===== config.mk =====
export PLATFORM = asap7
export DESIGN_NAME = keypad_scanner
export DESIGN_NICKNAME = d
export VERILOG_FILES = /design/src/rtl/calc_pkg.sv /design/src/rtl/sync_2ff.sv /design/src/rtl/keypad_scanner.sv
export SDC_FILE = /design/constraint.sdc
export NUM_CORES = 1
export LEC_CHECK = 0
export BUFFER_PORTS_ARGS = -buffer_cell BUFx2_ASAP7_75t_R
export CAP_MARGIN = 15
export CORE_MARGIN = 1
export CORE_UTILIZATION = 59
export CORNER = BC
export CTS_CLUSTER_DIAMETER = 5
export DETAILED_ROUTE_END_ITERATION = 12
export PLACE_DENSITY = 0.8
export SLEW_MARGIN = 15
export SYNTH_ARGS = -nofsm -noshare
export SYNTH_HDL_FRONTEND = slang
export SYNTH_SLANG_ARGS = --single-unit
export TNS_END_PERCENT = 1

===== constraint.sdc =====
# times in ps, capacitances in fF
create_clock -name clk -period 231 [get_ports clk]
set_input_delay 23.1 -clock clk [delete_from_list [all_inputs] [get_ports clk]]
set_output_delay 23.1 -clock clk [all_outputs]
set_load 10 [all_outputs]

===== src/rtl/calc_pkg.sv =====
// Shared calculator definitions: key codes, keypad scanner states and the
// keypad row/column helpers used by the scanner.
package calc_pkg;

    localparam logic [3:0] KEY_EQUAL = 4'd10;
    localparam logic [3:0] KEY_AC    = 4'd11;
    localparam logic [3:0] KEY_PLUS  = 4'd12;
    localparam logic [3:0] KEY_MINUS = 4'd13;
    localparam logic [3:0] KEY_MULT  = 4'd14;
    localparam logic [3:0] KEY_DIV   = 4'd15;

    typedef enum logic [1:0] {
        SCAN         = 2'd0,
        DEBOUNCE     = 2'd1,
        EMIT         = 2'd2,
        WAIT_RELEASE = 2'd3
    } kp_state_e;

    // Physical keypad layout: row-major, column 3 holds the operators.
    function automatic logic [3:0] key_map(input logic [1:0] row, input logic [1:0] col);
        logic [3:0] code_s;
        case ({row, col})
            4'd0:    code_s = 4'd1;
            4'd1:    code_s = 4'd2;
            4'd2:    code_s = 4'd3;
            4'd3:    code_s = KEY_PLUS;
            4'd4:    code_s = 4'd4;
            4'd5:    code_s = 4'd5;
            4'd6:    code_s = 4'd6;
            4'd7:    code_s = KEY_MINUS;
            4'd8:    code_s = 4'd7;
            4'd9:    code_s = 4'd8;
            4'd10:   code_s = 4'd9;
            4'd11:   code_s = KEY_MULT;
            4'd12:   code_s = KEY_AC;
            4'd13:   code_s = 4'd0;
            4'd14:   code_s = KEY_EQUAL;
            4'd15:   code_s = KEY_DIV;
            default: code_s = 4'd0;
        endcase
        return code_s;
    endfunction

    function automatic logic [3:0] row_drive(input logic [1:0] idx);
        logic [3:0] drv_s;
        case (idx)
            2'd0:    drv_s = 4'b1110;
            2'd1:    drv_s = 4'b1101;
            2'd2:    drv_s = 4'b1011;
            2'd3:    drv_s = 4'b0111;
            default: drv_s = 4'b1110;
        endcase
        return drv_s;
    endfunction

    // Lowest-indexed low column wins when several keys share a row.
    function automatic logic [1:0] low_col(input logic [3:0] cs_n);
        logic [1:0] col_s;
        if (!cs_n[0]) begin
            col_s = 2'd0;
        end else if (!cs_n[1]) begin
            col_s = 2'd1;
        end else if (!cs_n[2]) begin
            col_s = 2'd2;
        end else begin
            col_s = 2'd3;
        end
        return col_s;
    endfunction

endpackage


===== src/rtl/sync_2ff.sv =====
// Two-stage synchroniser for asynchronous level inputs; resets to an
// inactive (all-ones by default) value so active-low lines read as idle.
module sync_2ff #(
    parameter int             W         = 4,
    parameter logic [W-1:0]   RESET_VAL = {W{1'b1}}
) (
    input  logic         clk,
    input  logic         reset,
    input  logic [W-1:0] d,
    output logic [W-1:0] q
);

    logic [W-1:0] meta_r;

    // Both stages reset together so no stale level leaks out after reset.
    always_ff @(posedge clk) begin
        if (!reset) begin
            meta_r <= RESET_VAL;
            q      <= RESET_VAL;
        end else begin
            meta_r <= d;
            q      <= meta_r;
        end
    end

endmodule


===== src/rtl/keypad_scanner.sv =====
// 4x4 active-low matrix keypad scanner: row scan, column debounce and a
// single kbEN strobe with the encoded key per physical press.
module keypad_scanner
    import calc_pkg::*;
#(
    parameter int SCAN_DIV       = 1000,
    parameter int DEBOUNCE_TICKS = 4
) (
    input  logic       clk,
    input  logic       reset,
    input  logic [3:0] cols_n,
    output logic [3:0] rows_n,
    output logic [3:0] pressedkey,
    output logic       kbEN
);

    localparam int PW = $clog2(SCAN_DIV);
    localparam int CW = $clog2(DEBOUNCE_TICKS + 1);
    localparam logic [PW-1:0] PS_MAX  = PW'(SCAN_DIV - 1);
    localparam logic [CW-1:0] DB_TGT  = CW'(DEBOUNCE_TICKS);
    localparam logic [CW-1:0] CNT_MAX = {CW{1'b1}};

    logic [3:0]    cs_n_s;
    logic [PW-1:0] presc_r;
    logic          tick_s;
    logic [CW-1:0] count_r;
    logic [CW-1:0] cnt_inc_s;
    logic [1:0]    row_r;
    logic [1:0]    col_r;
    logic          all_high_s;
    logic          col_low_s;
    kp_state_e     state_r;

    sync_2ff #(.W(4), .RESET_VAL(4'b1111)) u_sync (
        .clk   (clk),
        .reset (reset),
        .d     (cols_n),
        .q     (cs_n_s)
    );

    assign tick_s     = (presc_r == PS_MAX);
    assign all_high_s = (cs_n_s == 4'b1111);
    assign col_low_s  = ~cs_n_s[col_r];
    assign cnt_inc_s  = (count_r == CNT_MAX) ? count_r : count_r + CW'(1);

    // Row dwell prescaler: one tick every SCAN_DIV cycles.
    always_ff @(posedge clk) begin
        if (!reset) begin
            presc_r <= {PW{1'b0}};
        end else if (tick_s) begin
            presc_r <= {PW{1'b0}};
        end else begin
            presc_r <= presc_r + PW'(1);
        end
    end

    // Scan / debounce / emit / release FSM with registered row drive and outputs.
    always_ff @(posedge clk) begin
        if (!reset) begin
            state_r    <= SCAN;
            row_r      <= 2'd0;
            col_r      <= 2'd0;
            count_r    <= {CW{1'b0}};
            rows_n     <= 4'b1110;
            pressedkey <= 4'd0;
            kbEN       <= 1'b0;
        end else begin
            kbEN <= 1'b0;
            case (state_r)
                SCAN: begin
                    if (tick_s) begin
                        if (all_high_s) begin
                            row_r  <= row_r + 2'd1;
                            rows_n <= row_drive(row_r + 2'd1);
                        end else begin
                            col_r   <= low_col(cs_n_s);
                            count_r <= CW'(1);
                            state_r <= DEBOUNCE;
                        end
                    end
                end
                DEBOUNCE: begin
                    // Target check is not tick-gated so DEBOUNCE_TICKS=1 emits next cycle.
                    if (count_r >= DB_TGT) begin
                        state_r    <= EMIT;
                        kbEN       <= 1'b1;
                        pressedkey <= key_map(row_r, col_r);
                    end else if (tick_s) begin
                        if (col_low_s) begin
                            count_r <= cnt_inc_s;
                        end else begin
                            state_r <= SCAN;
                            row_r   <= row_r + 2'd1;
                            rows_n  <= row_drive(row_r + 2'd1);
                        end
                    end
                end
                EMIT: begin
                    state_r <= WAIT_RELEASE;
                    count_r <= {CW{1'b0}};
                end
                WAIT_RELEASE: begin
                    if (tick_s) begin
                        if (!all_high_s) begin
                            count_r <= {CW{1'b0}};
                        end else if (cnt_inc_s >= DB_TGT) begin
                            state_r <= SCAN;
                            count_r <= {CW{1'b0}};
                            row_r   <= row_r + 2'd1;
                            rows_n  <= row_drive(row_r + 2'd1);
                        end else begin
                            count_r <= cnt_inc_s;
                        end
                    end
                end
                default: begin
                    state_r <= SCAN;
                end
            endcase
        end
    end

endmodule

===== asap7_excerpts/config.mk =====
# Excerpt of asap7/config.mk
# The design's config.mk overrides what is set with ?=.
export DONT_USE_CELLS          = *x1p*_ASAP7* *xp*_ASAP7*
export DONT_USE_CELLS          += SDF* ICG*
export IO_PLACER_H             ?= M4
export IO_PLACER_V             ?= M5
export MIN_ROUTING_LAYER       ?= M2
export MIN_CLK_ROUTING_LAYER   ?= M4
export MAX_ROUTING_LAYER       ?= M7

===== asap7_excerpts/tech.lef =====
# Excerpt of asap7/lef/asap7_tech_1x_201209.lef
LAYER M1
  TYPE ROUTING ;
  DIRECTION VERTICAL ;
  PITCH 0.036 ;
  WIDTH 0.018 ;
END M1
LAYER M2
  TYPE ROUTING ;
  DIRECTION HORIZONTAL ;
  WIDTH 0.018 ;
  PITCH 0.045 0.036 ;
END M2
LAYER M3
  TYPE ROUTING ;
  DIRECTION VERTICAL ;
  PITCH 0.036 ;
  WIDTH 0.018 ;
END M3
LAYER M4
  TYPE ROUTING ;
  DIRECTION HORIZONTAL ;
  PITCH 0.048 ;
  WIDTH 0.024 ;
END M4
LAYER M5
  TYPE ROUTING ;
  DIRECTION VERTICAL ;
  PITCH 0.048 ;
  WIDTH 0.024 ;
END M5
LAYER M6
  TYPE ROUTING ;
  DIRECTION HORIZONTAL ;
  PITCH 0.064 ;
  WIDTH 0.032 ;
END M6
LAYER M7
  TYPE ROUTING ;
  DIRECTION VERTICAL ;
  PITCH 0.064 ;
  WIDTH 0.032 ;
  TYPE ROUTING ;
  DIRECTION VERTICAL ;
END M7
# Excerpt of asap7/lef/asap7sc7p5t_28_R_1x_220121a.lef
SITE asap7sc7p5t
  CLASS CORE ;
  SIZE 0.054 BY 0.270 ;
END asap7sc7p5t

===== asap7_excerpts/setRC.tcl =====
# Excerpt of asap7/setRC.tcl
# kohm/um and fF/um, for estimates until the routed wires are extracted.
set_layer_rc -layer M2 -resistance 4.62311E-02 -capacitance 1.84542E-01
set_layer_rc -layer M3 -resistance 3.63251E-02 -capacitance 1.53955E-01
set_layer_rc -layer M4 -resistance 2.03083E-02 -capacitance 1.89434E-01
set_layer_rc -layer M5 -resistance 1.93005E-02 -capacitance 1.71593E-01
set_layer_rc -layer M6 -resistance 1.18619E-02 -capacitance 1.76146E-01
set_layer_rc -layer M7 -resistance 1.25311E-02 -capacitance 1.47030E-01
set_wire_rc -signal -resistance 3.23151E-02 -capacitance 1.73323E-01
set_wire_rc -clock -resistance 5.13971E-02 -capacitance 1.44549E-01

===== asap7_excerpts/cells.lib =====
/* Excerpt of the cell library that the flow read, with its values unchanged. Cells: for some kinds
   of gate, the type with the most instances after synthesis of run 1. It also covers part of the
   worst setup path after layout of run 1. Delay tables are given for some arcs of that path.
   Further tables are examples, with their first few index points only. All files have the units and
   conditions of the first. Everything else is left out. */
/* asap7/lib/NLDM/asap7sc7p5t_INVBUF_RVT_FF_nldm_220122.lib.gz */
library (asap7sc7p5t_INVBUF_RVT_FF_nldm_211120) {
  delay_model : table_lookup;
  capacitive_load_unit (1,ff);
  leakage_power_unit : "1pW";
  time_unit : "1ps";
  voltage_unit : "1V";
  input_threshold_pct_fall : 50;
  input_threshold_pct_rise : 50;
  nom_temperature : 0;
  nom_voltage : 0.77;
  output_threshold_pct_fall : 50;
  output_threshold_pct_rise : 50;
  slew_lower_threshold_pct_fall : 10;
  slew_lower_threshold_pct_rise : 10;
  slew_upper_threshold_pct_fall : 90;
  slew_upper_threshold_pct_rise : 90;
  operating_conditions (PVT_0P77V_0C) {
    process : 1;
    temperature : 0;
    voltage : 0.77;
  }
  cell (INVx1_ASAP7_75t_R) {
    area : 0.04374;
    leakage_power () {
      value : 32.6162;
    }
    pin (Y) {
      direction : output;
      function : "!A";
    }
    pin (A) {
      direction : input;
      capacitance : 0.683716;
      rise_capacitance : 0.683678;
      fall_capacitance : 0.683716;
    }
  }
}
/* asap7/lib/NLDM/asap7sc7p5t_OA_RVT_FF_nldm_211120.lib.gz */
library (asap7sc7p5t_OA_RVT_FF_nldm_211120) {
  cell (OA211x2_ASAP7_75t_R) {
    area : 0.11664;
    leakage_power () {
      value : 109.87;
    }
    pin (Y) {
      direction : output;
      function : "(A1 * B * C) + (A2 * B * C)";
    }
    pin (A1) {
      direction : input;
      capacitance : 0.541166;
      rise_capacitance : 0.536639;
      fall_capacitance : 0.541166;
    }
    pin (A2) {
      direction : input;
      capacitance : 0.570419;
      rise_capacitance : 0.570067;
      fall_capacitance : 0.570419;
    }
    pin (B) {
      direction : input;
      capacitance : 0.437017;
      rise_capacitance : 0.437017;
      fall_capacitance : 0.430291;
    }
    pin (C) {
      direction : input;
      capacitance : 0.447261;
      rise_capacitance : 0.447261;
      fall_capacitance : 0.439142;
    }
  }
}
/* asap7/lib/NLDM/asap7sc7p5t_SIMPLE_RVT_FF_nldm_211120.lib.gz */
library (asap7sc7p5t_SIMPLE_RVT_FF_nldm_250407) {
  lu_table_template (delay_template_7x7) {
    variable_1 : input_net_transition;
    variable_2 : total_output_net_capacitance;
  }
  power_lut_template (power_template_7x7) {
    variable_1 : input_transition_time;
    variable_2 : total_output_net_capacitance;
  }
  cell (AND2x2_ASAP7_75t_R) {
    area : 0.08748;
    pin (Y) {
      direction : output;
      function : "(A * B)";
      timing () {
        related_pin : "B";
        timing_sense : positive_unate;
        timing_type : combinational;
        cell_rise (delay_template_7x7) {
          index_1 ("5, 10, 20, 40, 80, 160, 320");
          index_2 ("1.44, 2.88, 5.76, 11.52, 23.04, 46.08, 92.16");
          values ( \
            "14.5526, 17.064, 21.3821, 29.3052, 44.6323, 75.0805, 135.871", \
            "16.0074, 18.5079, 22.8394, 30.7643, 46.0984, 76.553, 137.348", \
            "18.674, 21.1732, 25.5252, 33.439, 48.7714, 79.2408, 140.036", \
            "22.2, 24.7497, 29.1523, 37.1895, 52.5519, 83.0027, 143.811", \
            "26.787, 29.3834, 33.8191, 41.8233, 57.2419, 87.7866, 148.593", \
            "32.2677, 35.0826, 39.6322, 47.6557, 62.9111, 93.4601, 154.605", \
            "38.3376, 41.5458, 46.4652, 54.6509, 69.957, 100.328, 161.188" \
          );
        }
      }
    }
    pin (A) {
      direction : input;
      capacitance : 0.565527;
      rise_capacitance : 0.565527;
      fall_capacitance : 0.554236;
    }
    pin (B) {
      direction : input;
      capacitance : 0.577011;
      rise_capacitance : 0.576139;
      fall_capacitance : 0.577011;
    }
  }
  cell (NAND2x1_ASAP7_75t_R) {
    area : 0.08748;
    cell_leakage_power : 73.0228;
    leakage_power () {
      value : 73.0228;
    }
    pin (Y) {
      direction : output;
      function : "(!A) + (!B)";
      internal_power () {
        related_pin : "B";
        rise_power (power_template_7x7) {
          index_1 ("5, 10, 20");
          index_2 ("0.72, 1.44");
          values ( \
            "0.258992, 0.283162", \
            "0.236216, 0.257186", \
            "0.228164, 0.240709" \
          );
        }
      }
    }
    pin (A) {
      direction : input;
      capacitance : 1.07898;
      rise_capacitance : 1.07898;
      fall_capacitance : 1.04531;
    }
    pin (B) {
      direction : input;
      capacitance : 1.08055;
      rise_capacitance : 1.07894;
      fall_capacitance : 1.08055;
    }
  }
  cell (OR3x1_ASAP7_75t_R) {
    area : 0.08748;
    pin (Y) {
      direction : output;
      function : "(A) + (B) + (C)";
      timing () {
        related_pin : "C";
        timing_sense : positive_unate;
        timing_type : combinational;
        cell_fall (delay_template_7x7) {
          index_1 ("5, 10, 20, 40, 80, 160, 320");
          index_2 ("0.72, 1.44, 2.88, 5.76, 11.52, 23.04, 46.08");
          values ( \
            "19.7481, 22.3152, 26.5745, 33.9556, 47.627, 74.3527, 127.546", \
            "20.6325, 23.1986, 27.4568, 34.8433, 48.5186, 75.2448, 128.466", \
            "22.3352, 24.8895, 29.1497, 36.5426, 50.231, 76.9363, 130.167", \
            "24.8863, 27.5249, 31.9081, 39.4055, 53.1461, 79.8719, 133.097", \
            "28.8688, 31.6153, 36.1276, 43.787, 57.6517, 84.5071, 137.781", \
            "35.5537, 38.5003, 43.2339, 51.0964, 65.1403, 92.0723, 145.468", \
            "46.9844, 50.262, 55.4162, 63.687, 78.1133, 105.19, 158.615" \
          );
        }
      }
    }
    pin (A) {
      direction : input;
      capacitance : 0.653695;
      rise_capacitance : 0.653695;
      fall_capacitance : 0.652467;
    }
    pin (B) {
      direction : input;
      capacitance : 0.613187;
      rise_capacitance : 0.60146;
      fall_capacitance : 0.613187;
    }
    pin (C) {
      direction : input;
      capacitance : 0.646268;
      rise_capacitance : 0.633163;
      fall_capacitance : 0.646268;
    }
  }
  cell (XOR2x2_ASAP7_75t_R) {
    area : 0.16038;
    pin (Y) {
      direction : output;
      function : "(A * !B) + (!A * B)";
      timing () {
        related_pin : "B";
        timing_sense : non_unate;
        timing_type : combinational;
        cell_rise (delay_template_7x7) {
          index_1 ("5, 10, 20, 40, 80, 160, 320");
          index_2 ("1.44, 2.88, 5.76, 11.52, 23.04, 46.08, 92.16");
          values ( \
            "23.7563, 26.3745, 30.8549, 38.8895, 54.2573, 84.6917, 145.422", \
            "25.3921, 28.0178, 32.4869, 40.5247, 55.8974, 86.3347, 147.082", \
            "28.3523, 30.9757, 35.4471, 43.4804, 58.8523, 89.293, 150.045", \
            "32.7811, 35.3928, 39.8584, 47.8967, 63.2699, 93.7107, 154.458", \
            "39.2371, 41.8523, 46.3264, 54.3679, 69.7531, 100.177, 160.907", \
            "48.7828, 51.403, 55.8866, 63.9474, 79.327, 109.777, 170.522", \
            "63.5591, 66.2051, 70.6985, 78.7952, 94.2042, 124.651, 185.44" \
          );
        }
      }
    }
    pin (A) {
      direction : input;
      capacitance : 0.995826;
      rise_capacitance : 0.918719;
      fall_capacitance : 0.995826;
    }
    pin (B) {
      direction : input;
      capacitance : 1.08174;
      rise_capacitance : 1.08174;
      fall_capacitance : 1.0752;
    }
  }
}
/* asap7/lib/NLDM/asap7sc7p5t_SEQ_RVT_FF_nldm_220123.lib */
library (asap7sc7p5t_SEQ_RVT_FF_nldm_220123) {
  power_lut_template (passive_power_template_7x1) {
    variable_1 : input_transition_time;
  }
  cell (DFFHQNx1_ASAP7_75t_R) {
    area : 0.2916;
    leakage_power () {
      value : 150.698;
    }
    pin (QN) {
      direction : output;
      function : "IQN";
    }
    pin (CLK) {
      direction : input;
      capacitance : 0.52201;
      rise_capacitance : 0.517449;
      fall_capacitance : 0.52201;
      internal_power () {
        when : "(!D * !QN)";
        fall_power (passive_power_template_7x1) {
          index_1 ("5, 10");
          values ( \
            "0.729938, 0.724046" \
          );
        }
      }
    }
    pin (D) {
      direction : input;
      capacitance : 0.62135;
      rise_capacitance : 0.62135;
      fall_capacitance : 0.619256;
    }
    ff (IQN,IQNN) {
      clocked_on : "CLK";
      next_state : "!D";
    }
  }
}

# The excerpt's cells in the synthesized netlist of run 1
# synth_cell_usage
lib_cell,n,area_um2
DFFHQNx1,36,10.498
INVx1,21,0.919
NAND2x1,20,1.750
OA211x2,15,1.750
OR3x1,14,1.225
AND2x2,9,0.787
XOR2x2,2,0.321
other types (17),71,7.319
total,188,24.567

# Cell delays on the worst setup path of the routed design of run 1
# With extracted wires. A load is pins plus wire; the timer also models wire resistance, so a delay can differ from the table's value at that load.
# layout_launch
path_kind,reg-to-reg
launch_clock_arrival_ps,37.8
# layout_arcs
lib_cell,pins,edges,wire_delay_in_ps,input_transition_ps,fanout,load_cap_fF,cell_delay_ps,t_out_ps
DFFHQNx1,CLK->QN,rise->fall,0.0,24.3,5,4.49,51.3,89.1
OR4x1,A->Y,fall->fall,0.5,34.1,4,3.29,37.6,127.2
OR3x1,C->Y,fall->fall,0.3,23.8,3,2.46,28.3,155.8
OR2x2,B->Y,fall->fall,0.2,17.9,5,5.13,25.6,181.6
OR3x1,C->Y,fall->fall,0.3,17.9,2,1.86,25.7,207.5
XOR2x2,B->Y,fall->rise,0.1,14.7,1,0.62,25.3,232.9
AND2x2,B->Y,rise->rise,0.0,6.6,1,0.69,13.7,246.7
# layout_capture
t_arrival_ps,246.7
required_ps,262.6
slack_ps,15.9

==> qor.txt, run 1 <==
===========================================================================
Unrepaired setup endpoints after global routing                       false
Number of endpoints failing setup at the final stage                      0
Routed Wire Length                                                   370 um
Startpoint of the tightest hold check path                            reset
Crit Path Max Fanout                                                      5
FFs w/ async S/R, synth                                                  0%
Worst endpoint required time                                         263 ps
Worst setup path class                                           reg -> reg
Number of standard-cell rows in the floorplan                            23
Startpoint of the most critical setup path                       presc_r[0]
Post-CTS setup buffers                                                    0
Max-cap check violation count                                             0
Post-cts gate resize count                                                0
Post-detailed-route DRC marker count                                      0
Final-report hold violation count                                         0
Iteration-0 DRC count of the detailed router                             25
Die area                                                         71.4 sq um
Critical path startpoint category                                      flop
Reg-to-reg critical path startpoint                              presc_r[0]
Clk sink count                                                           36
Buffer levels on the longest clock path                                   2
Number of warnings printed during yosys synthesis                         1
Utilization after layout                                              70.6%
Buffers added on ports                                                   14
Length of the first detailed-routing pass in iterations                   2
Largest voltage drop on the vdd net                                 6170 uV
Number of CTS-inserted buffers                                            5
Detail Route Antenna Nets                                                 0
Overall track demand over capacity in global routing                  7.07%
Sequential cell area fraction in the yosys report                     42.7%
Most used flip-flop cell after synthesis                           DFFHQNx1
Hpwl dp                                                              273 um
Average footprint of a synthesized cell                         0.131 sq um
Class of the worst hold path                                      in -> reg
Area leader, netlist                                               DFFHQNx1
Vias in the first global route                                         1518
Leakage power total                                                 18.5 nW
Reg clk slew, reported paths                                          27 ps
Maximum clock skew at final layout                                  3.30 ps
Routed vias                                                            1652
Ratio of final minimum period to clock period                         93.1%
CTS tree                                                              built
Vias per cell                                                          6.38
Maximum number of pins on one net before global-route repair             23
Post-Syn Nets                                                           194
Pins Over Slew Limit                                                      0
Sequential cell area                                             10.5 sq um
First-pass GRT wire length                                           632 um
Core Footprint                                                   39.9 sq um
Netlist area before placement                                    24.6 sq um
Number of inserted filler cells in the final layout                     206
Routability-driven placement congestion ratio                         0.503
Clk Latency, worst-skew pair                                          39 ps
Status                                                         complete, no violations
Layout overhead on the synthesized area                               14.6%
Diodes inserted                                                           0
Tightest Pin Transition                                             59.1 ps
Flip-flop and latch count after synthesis                                36
DR WL/cell                                                          1.43 um
Max transition margin                                                 81.5%
Root buf cell                                                         BUFx2
Pwr/cell area                                                  21100 nW/um^2
Type of element capturing the critical path                            flop
Nets                                                                    218
Final TNS setup                                                        0 ps
Unique masters post-synth                                                24
Number of instances in the synthesized netlist                          188
Die extent in y                                                     8.45 um
Die W                                                               8.45 um
Area share of the largest cell type after synthesis                   42.7%
Data arrival time of the critical path                               247 ps
Final critical delay including setup and external delays             215 ps
I/O pins                                                                 15
Initial core utilization                                              61.6%
Grt ovf                                                                   0
Max H-tree Level                                                          2
Share of post-route cells with drive strength above 1                 35.7%
Top achievable clock speed                                         4650 MHz
Largest cells by area after synthesis                          DFFHQNx1 43%, NAND2x1 7.1%, OA211x2 7.1%, OR3x1 5.0%, OAI21x1 4.3%
Area of the multi-input gates                                    12.6 sq um
===========================================================================
==> layout make-up <==
class	count	area share, %
Timing Repair Buffer	24	6.53
Inverter	21	3.26
Clock inverter	1	0.363
Tap cell	46	4.76
Sequential cell	36	37.3
Clock buffer	7	2.95
Multi-Input combinational cell	124	44.8
==> power by group <==
part	leakage (nW)	switching, mW	total [mW]	internal (mW)
registers	5.56	0.0179	0.273	0.256
clock network	0.756	0.0838	0.175	0.0914
logic	12.2	0.0726	0.145	0.0727
total	18.5	0.174	0.594	0.420
==> metal layers <==
metal | routed length [um] | global-route usage [%] | vias to the layer above
M1 | - | - | 691
M2 | 132 | 14.2 | 872
M3 | 196 | 15.1 | 76
M4 | 31 | 3.00 | 13
M5 | 9 | 2.02 | 0
M6 | 0 | 0 | 0
M7 | 0 | 0 | -
==> registers in the layout (all words and copies together), names as in the netlist, 2 cells and up <==
signal and flops:
presc_r 10, col_r 2, state_r 2, count_r 3, row_r 2, u_sync.q 4, rows_n 4, u_sync.meta_r 4
pressedkey 4
==> critical path: stages, from the launching register on <==
cell	delay [ps]
DFFHQNx1	51
OR4x1	38
OR3x1	28
OR2x2	26
OR3x1	26
XOR2x2	25
AND2x2	14
==> layout by cell type (no fill, tap or decap), drive strengths merged, types with 3 or more instances in the layout <==
| cell type | synthesis | layout |
|---|---|---|
| AND2 | 9 | 9 |
| AND3 | 9 | 9 |
| AO21 | 10 | 10 |
| BUF | 7 | 31 |
| DFFHQN | 36 | 36 |
| INV | 21 | 22 |
| NAND2 | 20 | 20 |
| NOR2 | 3 | 3 |
| OA21 | 7 | 7 |
| OA211 | 15 | 15 |
| OAI21 | 9 | 9 |
| OR2 | 7 | 7 |
| OR3 | 14 | 14 |
| OR4 | 5 | 5 |
| XNOR2 | 4 | 4 |
==> metrics by stage <==
step / instance area (sq um) / hold slack (ps) / instances / total power [mW] / setup slack, ps
global route: 28.2 / 4.53 / 259 / 0.610 / 11.3
detailed placement: 26.9 / 31.0 / 247 / 0.427 / 14.3
CTS: 28.2 / 6.13 / 259 / 0.595 / 15.7
floorplan: 24.6 / 27.7 / 188 / 0.413 / 16.6
finish: 28.2 / 6.46 / 259 / 0.594 / 15.9
global placement: 26.9 / 30.5 / 247 / 0.424 / 18.3
==> synthesized netlist by cell type, types with 2 or more instances <==
| master | number |
|---|---|
| OA211x2 | 15 |
| XOR2x2 | 2 |
| OR2x2 | 7 |
| INVx1 | 21 |
| OR4x1 | 5 |
| AND4x1 | 2 |
| AND2x2 | 9 |
| BUFx2 | 6 |
| NAND2x1 | 20 |
| AOI21x1 | 2 |
| AOI211x1 | 2 |
| OA21x2 | 7 |
| NOR2x1 | 3 |
| AND3x1 | 9 |
| OR3x1 | 14 |
| AO21x1 | 10 |
| OAI21x1 | 9 |
| XNOR2x2 | 4 |
| DFFHQNx1 | 36 |
==> kinds of logic after synthesis <==
logic type,count (synthesis),share of synthesized area [%]
AO/OA/AOI/OAI,48,21.8
XOR/XNOR,6,3.92
buffers and inverters,28,5.88
flip-flops,36,42.7
AND/OR/NAND/NOR,70,25.6
==> what timing repair did <==
| item | 4_1_cts | 5_1_grt |
|---|---|---|
| endpoints found under the hold margin | 4 | 0 |
| hold buffers | 4 | 0 |
| setup endpoints to repair | 0 | 0 |
==> worst paths after layout <==
kind	end	slack (ps)	depth (start not counted)
max	presc_r[9]	16	6
min	u_sync.q[1]	6	2
max reg2reg	presc_r[9]	16	6
min reg2reg	u_sync.q[0]	32	1
(Power assumes the default switching activity.)
==> run 2: changes to the inputs <==
--- a/config.mk
+++ b/config.mk
@@ -5,14 +5,15 @@
 export SDC_FILE = /design/constraint.sdc
 export NUM_CORES = 1
 export LEC_CHECK = 0
+export ABC_AREA = 1
 export BUFFER_PORTS_ARGS = -buffer_cell BUFx2_ASAP7_75t_R
 export CAP_MARGIN = 15
 export CORE_MARGIN = 1
-export CORE_UTILIZATION = 59
+export CORE_UTILIZATION = 60
 export CORNER = BC
 export CTS_CLUSTER_DIAMETER = 5
 export DETAILED_ROUTE_END_ITERATION = 12
-export PLACE_DENSITY = 0.8
+export PLACE_DENSITY = 0.81
 export SLEW_MARGIN = 15
 export SYNTH_ARGS = -nofsm -noshare
 export SYNTH_HDL_FRONTEND = slang
==> run 2 against run 1 <==
  * Combinational power is 9.7% lower
  * Die area increased by 16%
  * Wire length up 21%
  * Sequential cell count unchanged
  * Register-to-register slack improved by 9 ps
  * Critical path type unchanged
  * First-iteration DRC count is 16% lower
  * Design area increased by 19%
  * Sequential share of layout area fell by 5.8 points
  * Global-route usage increased by 0.34 points
  * Highest routed layer unchanged
  * Cell count grew 23%
==> qor.txt, run 2 <==
=====================================================================================
Average footprint of a synthesized cell                                   0.123 sq um   -5.5%
Sequential cell area                                                       10.5 sq um   unchanged
Worst endpoint required time                                                   260 ps   -3 ps
Largest reg by FF count                                                       presc_r
Number of endpoints failing setup at the final stage                                0   unchanged
Number of flip-flops in the largest register                                       10   unchanged
Worst setup path class                                                     reg -> reg
Critical Path Sink                                                           row_r[1]
Type of element capturing the critical path                                      flop
Final-report hold violation count                                                   0   unchanged
Final Non-Filler Cells                                                            319   +23%
Max H-tree Level                                                                    2   unchanged
Ratio of final minimum period to clock period                                   89.4%   -3.8 points
Max transition margin                                                           77.0%   -4.5 points
Most frequent standard cell in the layout excluding fill and tap cells        NAND2x1
DR WL/cell                                                                    1.40 um   -2.1%
M3 wire length                                                                 227 um   +16%
Data arrival time of the critical path                                         235 ps   -11 ps
Layout overhead on the synthesized area                                         10.4%
Pins Over Slew Limit                                                                0   unchanged
Root buf cell                                                                   BUFx2
Depth of the worst register-to-register path                                        9   +3
I/O pins                                                                           15   unchanged
Post-cts gate resize count                                                          0   unchanged
CTS tree                                                                        built
Reg clk slew, reported paths                                                    28 ps   about the same
Leakage power total                                                           20.7 nW   +11%
Number of instances in the synthesized netlist                                    245   +30%
Number of CTS-inserted buffers                                                      5   unchanged
Routed Wire Length                                                             446 um   +21%
Final TNS setup                                                                  0 ps   unchanged
Number of inserted filler cells in the final layout                               239   +16%
Buffers added on ports                                                             14   unchanged
Diodes inserted                                                                     0   unchanged
Vias in the first global route                                                   1814   +19%
Share of post-route cells with drive strength above 1                           25.3%   -10 points
End of the worst register-to-register path                                   row_r[1]
Routed wire length on M4                                                        25 um   -19%
Nets                                                                              274   +26%
Overall power                                                                  515 uW   -13%
Vias per cell                                                                    6.07   -4.9%
Number of hold buffers added after CTS                                              4   unchanged
Wire length on M2                                                              181 um   +37%
Final critical delay including setup and external delays                       206 ps   -8.67 ps
Maximum number of pins on one net before global-route repair                       13   -43%
Flip-flop and latch count after synthesis                                          36   unchanged
Class of the worst hold path                                                in -> reg
Maximum clock skew at final layout                                            3.74 ps   +0.439 ps
Critical path startpoint category                                                flop
First-pass GRT wire length                                                     755 um   +19%
Detail Route Antenna Nets                                                           0   unchanged
Top achievable clock speed                                                   4840 MHz   +4.2%
Routability-driven placement congestion ratio                                   0.528   +5.0%
Length of the first detailed-routing pass in iterations                             3   +1
Routed vias                                                                      1936   +17%
Utilization after layout                                                        70.4%   -0.12 points
Most common cell in the netlist                                               NAND2x1
Netlist area before placement                                              30.2 sq um   +23%
Post-CTS setup buffers                                                              0   unchanged
Die W                                                                         9.10 um   +7.7%
Worst R2R Setup Slack                                                           25 ps   +9 ps
Grt ovf                                                                             0   unchanged
Pwr/cell area                                                            15400 nW/um^2   -27%
Clk sink count                                                                     36   unchanged
Number of standard-cell rows in the floorplan                                      25   +8.7%
Area of the multi-input gates                                              17.4 sq um   +38%
Startpoint of the most critical setup path                                 state_r[1]
Reg-to-reg critical path startpoint                                        state_r[1]
Overall track demand over capacity in global routing                            7.41%   +0.34 points
Die area                                                                   82.8 sq um   +16%
Post-detailed-route DRC marker count                                                0   unchanged
Largest voltage drop on the vdd net                                           3400 uV   -45%
Placed Cells incl. Taps                                                           306   +24%
Area share of the largest cell type after synthesis                             34.7%   -8.0 points
Unique masters post-synth                                                          27   +13%
Die extent in y                                                               9.10 um   +7.7%
Number of warnings printed during yosys synthesis                                   1   unchanged
Initial core utilization                                                        63.8%   +2.3 points
Post-Route Hold Slack                                                         7.93 ps   +1.47 ps
Post-Syn Nets                                                                     251   +29%
Commonest cells in the synthesized netlist                               39 x NAND2x1, 36 x DFFHQNx1, 36 x INVx1, 21 x NOR2x1
Core Footprint                                                             47.4 sq um   +19%
Unrepaired setup endpoints after global routing                                 false
Largest cells by area after synthesis                                    DFFHQNx1 35%, NAND2x1 11%, AOI21x1 7.7%, OAI21x1 7.7%, NOR2x1 6.1%
Most used flip-flop cell after synthesis                                     DFFHQNx1
Area leader, netlist                                                         DFFHQNx1
Iteration-0 DRC count of the detailed router                                       21   -16%
Clk Latency, worst-skew pair                                                    39 ps   about the same
Buffer levels on the longest clock path                                             2   unchanged
Sequential cell area fraction in the yosys report                               34.7%   -8.0 points
Tightest Pin Transition                                                       73.5 ps   +14.4 ps
Status                                                                   complete, no violations
Commonest cells after routing, fill and taps aside                       39 x NAND2x1, 36 x INVx1, 36 x DFFHQNx1
Hpwl dp                                                                        355 um   +30%
Max-cap check violation count                                                       0   unchanged
FFs w/ async S/R, synth                                                            0%   unchanged
Crit Path Max Fanout                                                                7   +2
=====================================================================================
run 2: changes by cell type after synthesis, sizes merged, moves of 6 or more:
cell	previous run	this run
AOI21	2	20
INV	21	39
NAND2	20	45
NAND3	0	6
NOR2	3	28
OA211	15	1
OAI21	9	20
OR3	14	1
run 2: worst max-delay path: stages (launching register included):
cell and delay, ps:
DFFHQNx1 59, INVx4 17, NOR2x2 16, NAND2x2 23
NAND2x2 12, NOR2x2 10, NAND2x2 15, NOR2x2 21
NAND2x1 10, AOI21x1 10
run 2: through the flow:
step           worst slack, ps  instance area [sq um]
2_1_floorplan             37.3                   30.2
3_3_place_gp              29.7                   32.4
3_5_place_dp              25.4                   32.4
4_1_cts                   24.9                   33.3
5_1_grt                   15.1                   33.4
6_report                  24.5                   33.4
run 2: how the worst min path moves through the flow:
| stage | from | endpoint | slack, ps | cells past startpoint |
|---|---|---|---|---|
| after floorplan | cols_n[0] | u_sync.meta_r[0] | 28 | 1 |
| after global placement | u_sync.meta_r[3] | u_sync.q[3] | 31 | 1 |
| after detailed placement | u_sync.meta_r[1] | u_sync.q[1] | 31 | 1 |
| after CTS | reset | u_sync.q[0] | 0.4 | 2 |
| after global routing | cols_n[2] | u_sync.meta_r[2] | 5 | 3 |
| final | cols_n[2] | u_sync.meta_r[2] | 8 | 3 |
run 2: where the power goes:
group	internal [mW]	total, mW	switching (mW)
clock	0.0367	0.123	0.0861
sequential	0.248	0.261	0.0128
combinational	0.0442	0.131	0.0869
total	0.329	0.515	0.186
run 2: layer usage:
layer  track usage (%)  share of wire [%]
M7                   0                  0
M6                   0                  0
M5                2.36                2.2
M4                2.87                5.6
M3                15.1                 51
M2                15.7                 41
run 2: kinds of logic (layout without fill, tap and decap cells):
logic type / Yosys count / in the layout / synth area share [%]
buf+inv: 44 / 68 / 7.71
simple gates: 103 / 103 / 33.8
xor+xnor: 1 / 1 / 0.530
flops: 36 / 36 / 34.7
compound gates: 61 / 61 / 23.2
run 2: area by class of cell:
class / count / share of cell area [%]
multi-input combinational: 165 / 52.2
sequential: 36 / 31.5
inverter: 39 / 5.59
timing repair buffer: 21 / 4.67
tap: 50 / 4.37
clock buffer: 5 / 1.09
clock inverter: 3 / 0.655
==> run 3: changes to the inputs <==
--- a/config.mk
+++ b/config.mk
@@ -13,7 +13,7 @@
 export CORNER = BC
 export CTS_CLUSTER_DIAMETER = 5
 export DETAILED_ROUTE_END_ITERATION = 12
-export PLACE_DENSITY = 0.81
+export PLACE_DENSITY_LB_ADDON = 0.25
 export SLEW_MARGIN = 15
 export SYNTH_ARGS = -nofsm -noshare
 export SYNTH_HDL_FRONTEND = slang
==> run 3 against run 2 <==
  * Sequential power barely moved
  * Global-route usage barely moved
  * Design area did not move
  * Core utilization did not move
  * Largest power group unchanged
  * Largest cell class unchanged
  * Critical endpoint unchanged
==> qor.txt, run 3 (synthesized netlist as in run 2, its figures left out) <==
=====================================================================================
Worst endpoint required time                                                   261 ps   about the same
Core Footprint                                                             47.4 sq um   unchanged
Detail Route Antenna Nets                                                           0   unchanged
Root buf cell                                                                   BUFx2
Die area                                                                   82.8 sq um   unchanged
Length of the first detailed-routing pass in iterations                             3   unchanged
Nets                                                                              274   unchanged
Data arrival time of the critical path                                         235 ps   about the same
Comb power frac                                                                 25.4%   about the same
Final TNS setup                                                                  0 ps   unchanged
Class of the worst hold path                                                in -> reg
Routed Wire Length                                                             428 um   -4.0%
Post-CTS setup buffers                                                              0   unchanged
Maximum number of pins on one net before global-route repair                       13   unchanged
Commonest cells after routing, fill and taps aside                       39 x NAND2x1, 36 x INVx1, 36 x DFFHQNx1
Number of endpoints failing setup at the final stage                                0   unchanged
Layout overhead on the synthesized area                                         10.4%   unchanged
Reg clk slew, reported paths                                                    27 ps   about the same
Hpwl dp                                                                        345 um   -2.8%
Critical Path Sink                                                           row_r[1]
Die extent in y                                                               9.10 um   unchanged
Buffers added on ports                                                             14   unchanged
Tightest Pin Transition                                                       72.3 ps   -1.19 ps
Largest voltage drop on the vdd net                                           2810 uV   -17%
Critical path startpoint category                                                flop
Pwr/cell area                                                            15400 nW/um^2   about the same
CTS tree                                                                        built
Clk sink count                                                                     36   unchanged
Max H-tree Level                                                                    2   unchanged
DR WL/cell                                                                    1.34 um   -4.0%
Number of flip-flops in the largest register                                       10   unchanged
Sw Ratio                                                                        36.1%   -0.044 points
Crit Path Max Fanout                                                                7   unchanged
Worst setup path class                                                     reg -> reg
Pins Over Slew Limit                                                                0   unchanged
Post-detailed-route DRC marker count                                                0   unchanged
Ratio of final minimum period to clock period                                   88.8%   -0.59 points
I/O pins                                                                           15   unchanged
Worst R2R Setup Slack                                                           26 ps   about the same
Grt ovf                                                                             0   unchanged
Share of post-route cells with drive strength above 1                           25.3%   unchanged
First-pass GRT wire length                                                     767 um   +1.6%
Initial core utilization                                                        63.8%   unchanged
Type of element capturing the critical path                                      flop
Max transition margin                                                           77.4%   +0.37 points
Part of the total power dissipated in sequential elements                       50.7%   about the same
Top achievable clock speed                                                   4880 MHz   +0.67%
Routability-driven placement congestion ratio                                   0.502   -4.9%
Maximum clock skew at final layout                                            3.25 ps   -0.486 ps
Routed vias                                                                      1910   -1.3%
Number of standard-cell rows in the floorplan                                      25   unchanged
Unrepaired setup endpoints after global routing                                 false
Overall track demand over capacity in global routing                            7.40%   -0.0088 points
Diodes inserted                                                                     0   unchanged
Sw Pwr                                                                         185 uW   -0.22%
Most frequent standard cell in the layout excluding fill and tap cells        NAND2x1
Number of hold buffers added after CTS                                              5   +1
Post-cts gate resize count                                                          0   unchanged
Vias per cell                                                                    5.99   -1.3%
Final critical delay including setup and external delays                       205 ps   -1.37 ps
Largest reg by FF count                                                       presc_r
Post-Route Hold Slack                                                         7.37 ps   -0.553 ps
Vias in the first global route                                                   1826   +0.66%
Number of CTS-inserted buffers                                                      5   unchanged
Reg-to-reg critical path startpoint                                        state_r[1]
Clk network pwr share                                                           23.9%   about the same
End of the worst register-to-register path                                   row_r[1]
Design internal power                                                          329 uW   about the same
Startpoint of the tightest hold check path                                  cols_n[2]
Buffer levels on the longest clock path                                             2   unchanged
Die W                                                                         9.10 um   unchanged
Final-report hold violation count                                                   0   unchanged
Iteration-0 DRC count of the detailed router                                        6   -71%
Depth of the worst register-to-register path                                        9   unchanged
Leakage power total                                                           20.7 nW   unchanged
Status                                                                   complete, no violations
Max-cap check violation count                                                       0   unchanged
Startpoint of the most critical setup path                                 state_r[1]
Clk Latency, worst-skew pair                                                    39 ps   about the same
=====================================================================================
[run 3: cell counts in the layout (fill, tap and decap cells not counted)]
No cell type changed its count.
[run 3: power groups by stage]
stage	Clock [mW]	Combinational, mW	Sequential, mW
final	0.123	0.131	0.261
after global routing	0.131	0.136	0.262
after CTS	0.124	0.131	0.261
after detailed placement	0	0.129	0.270
after global placement	0	0.128	0.270
after floorplan	0	0.118	0.266
[run 3: worst min-delay path by stage]
stage / slack, ps / cells after the start / to
after floorplan: 28 / 1 / u_sync.meta_r[0]
after global placement: 31 / 1 / u_sync.q[1]
after detailed placement: 31 / 1 / u_sync.q[0]
after CTS: 7 / 3 / u_sync.meta_r[2]
after global routing: 5 / 3 / u_sync.meta_r[2]
final: 7 / 3 / u_sync.meta_r[2]
[run 3: worst max-delay path: stages, from the launching register on]
cell and delay (ps):
DFFHQNx1 59, INVx4 17, NOR2x2 16, NAND2x2 23, NAND2x2 12, NOR2x2 10
NAND2x2 15, NOR2x2 21, NAND2x1 10, AOI21x1 9
[run 3: layout make-up]
cell class              instances  area [sq um]
clock buffers                   5         0.365
clock inverters                 3         0.219
fillers                       263          14.0
inverters                      39          1.87
multi-input cells             165          17.4
flip-flops and latches         36          10.5
well taps                      50          1.46
repair buffers                 21          1.56
[run 3: metal layers]
metal / wire length (um) / GRT usage (%)
M7: 0 / 0
M2: 178 / 15.9
M6: 0 / 0
M3: 207 / 14.6
M5: 13 / 2.95
M4: 28 / 2.62
[run 3: stage by stage]
step                      util (%)  setup WS [ps]  cells  cell area (sq um)  power (mW)
after CTS                     70.4           26.2    319               33.4       0.516
after detailed placement      68.4           26.3    306               32.4       0.399
final                         70.4           25.9    319               33.4       0.514
after floorplan                  -           37.3    245               30.2       0.384
after global routing          70.4           16.1    319               33.4       0.529
after global placement        68.4           30.0    306               32.4       0.398
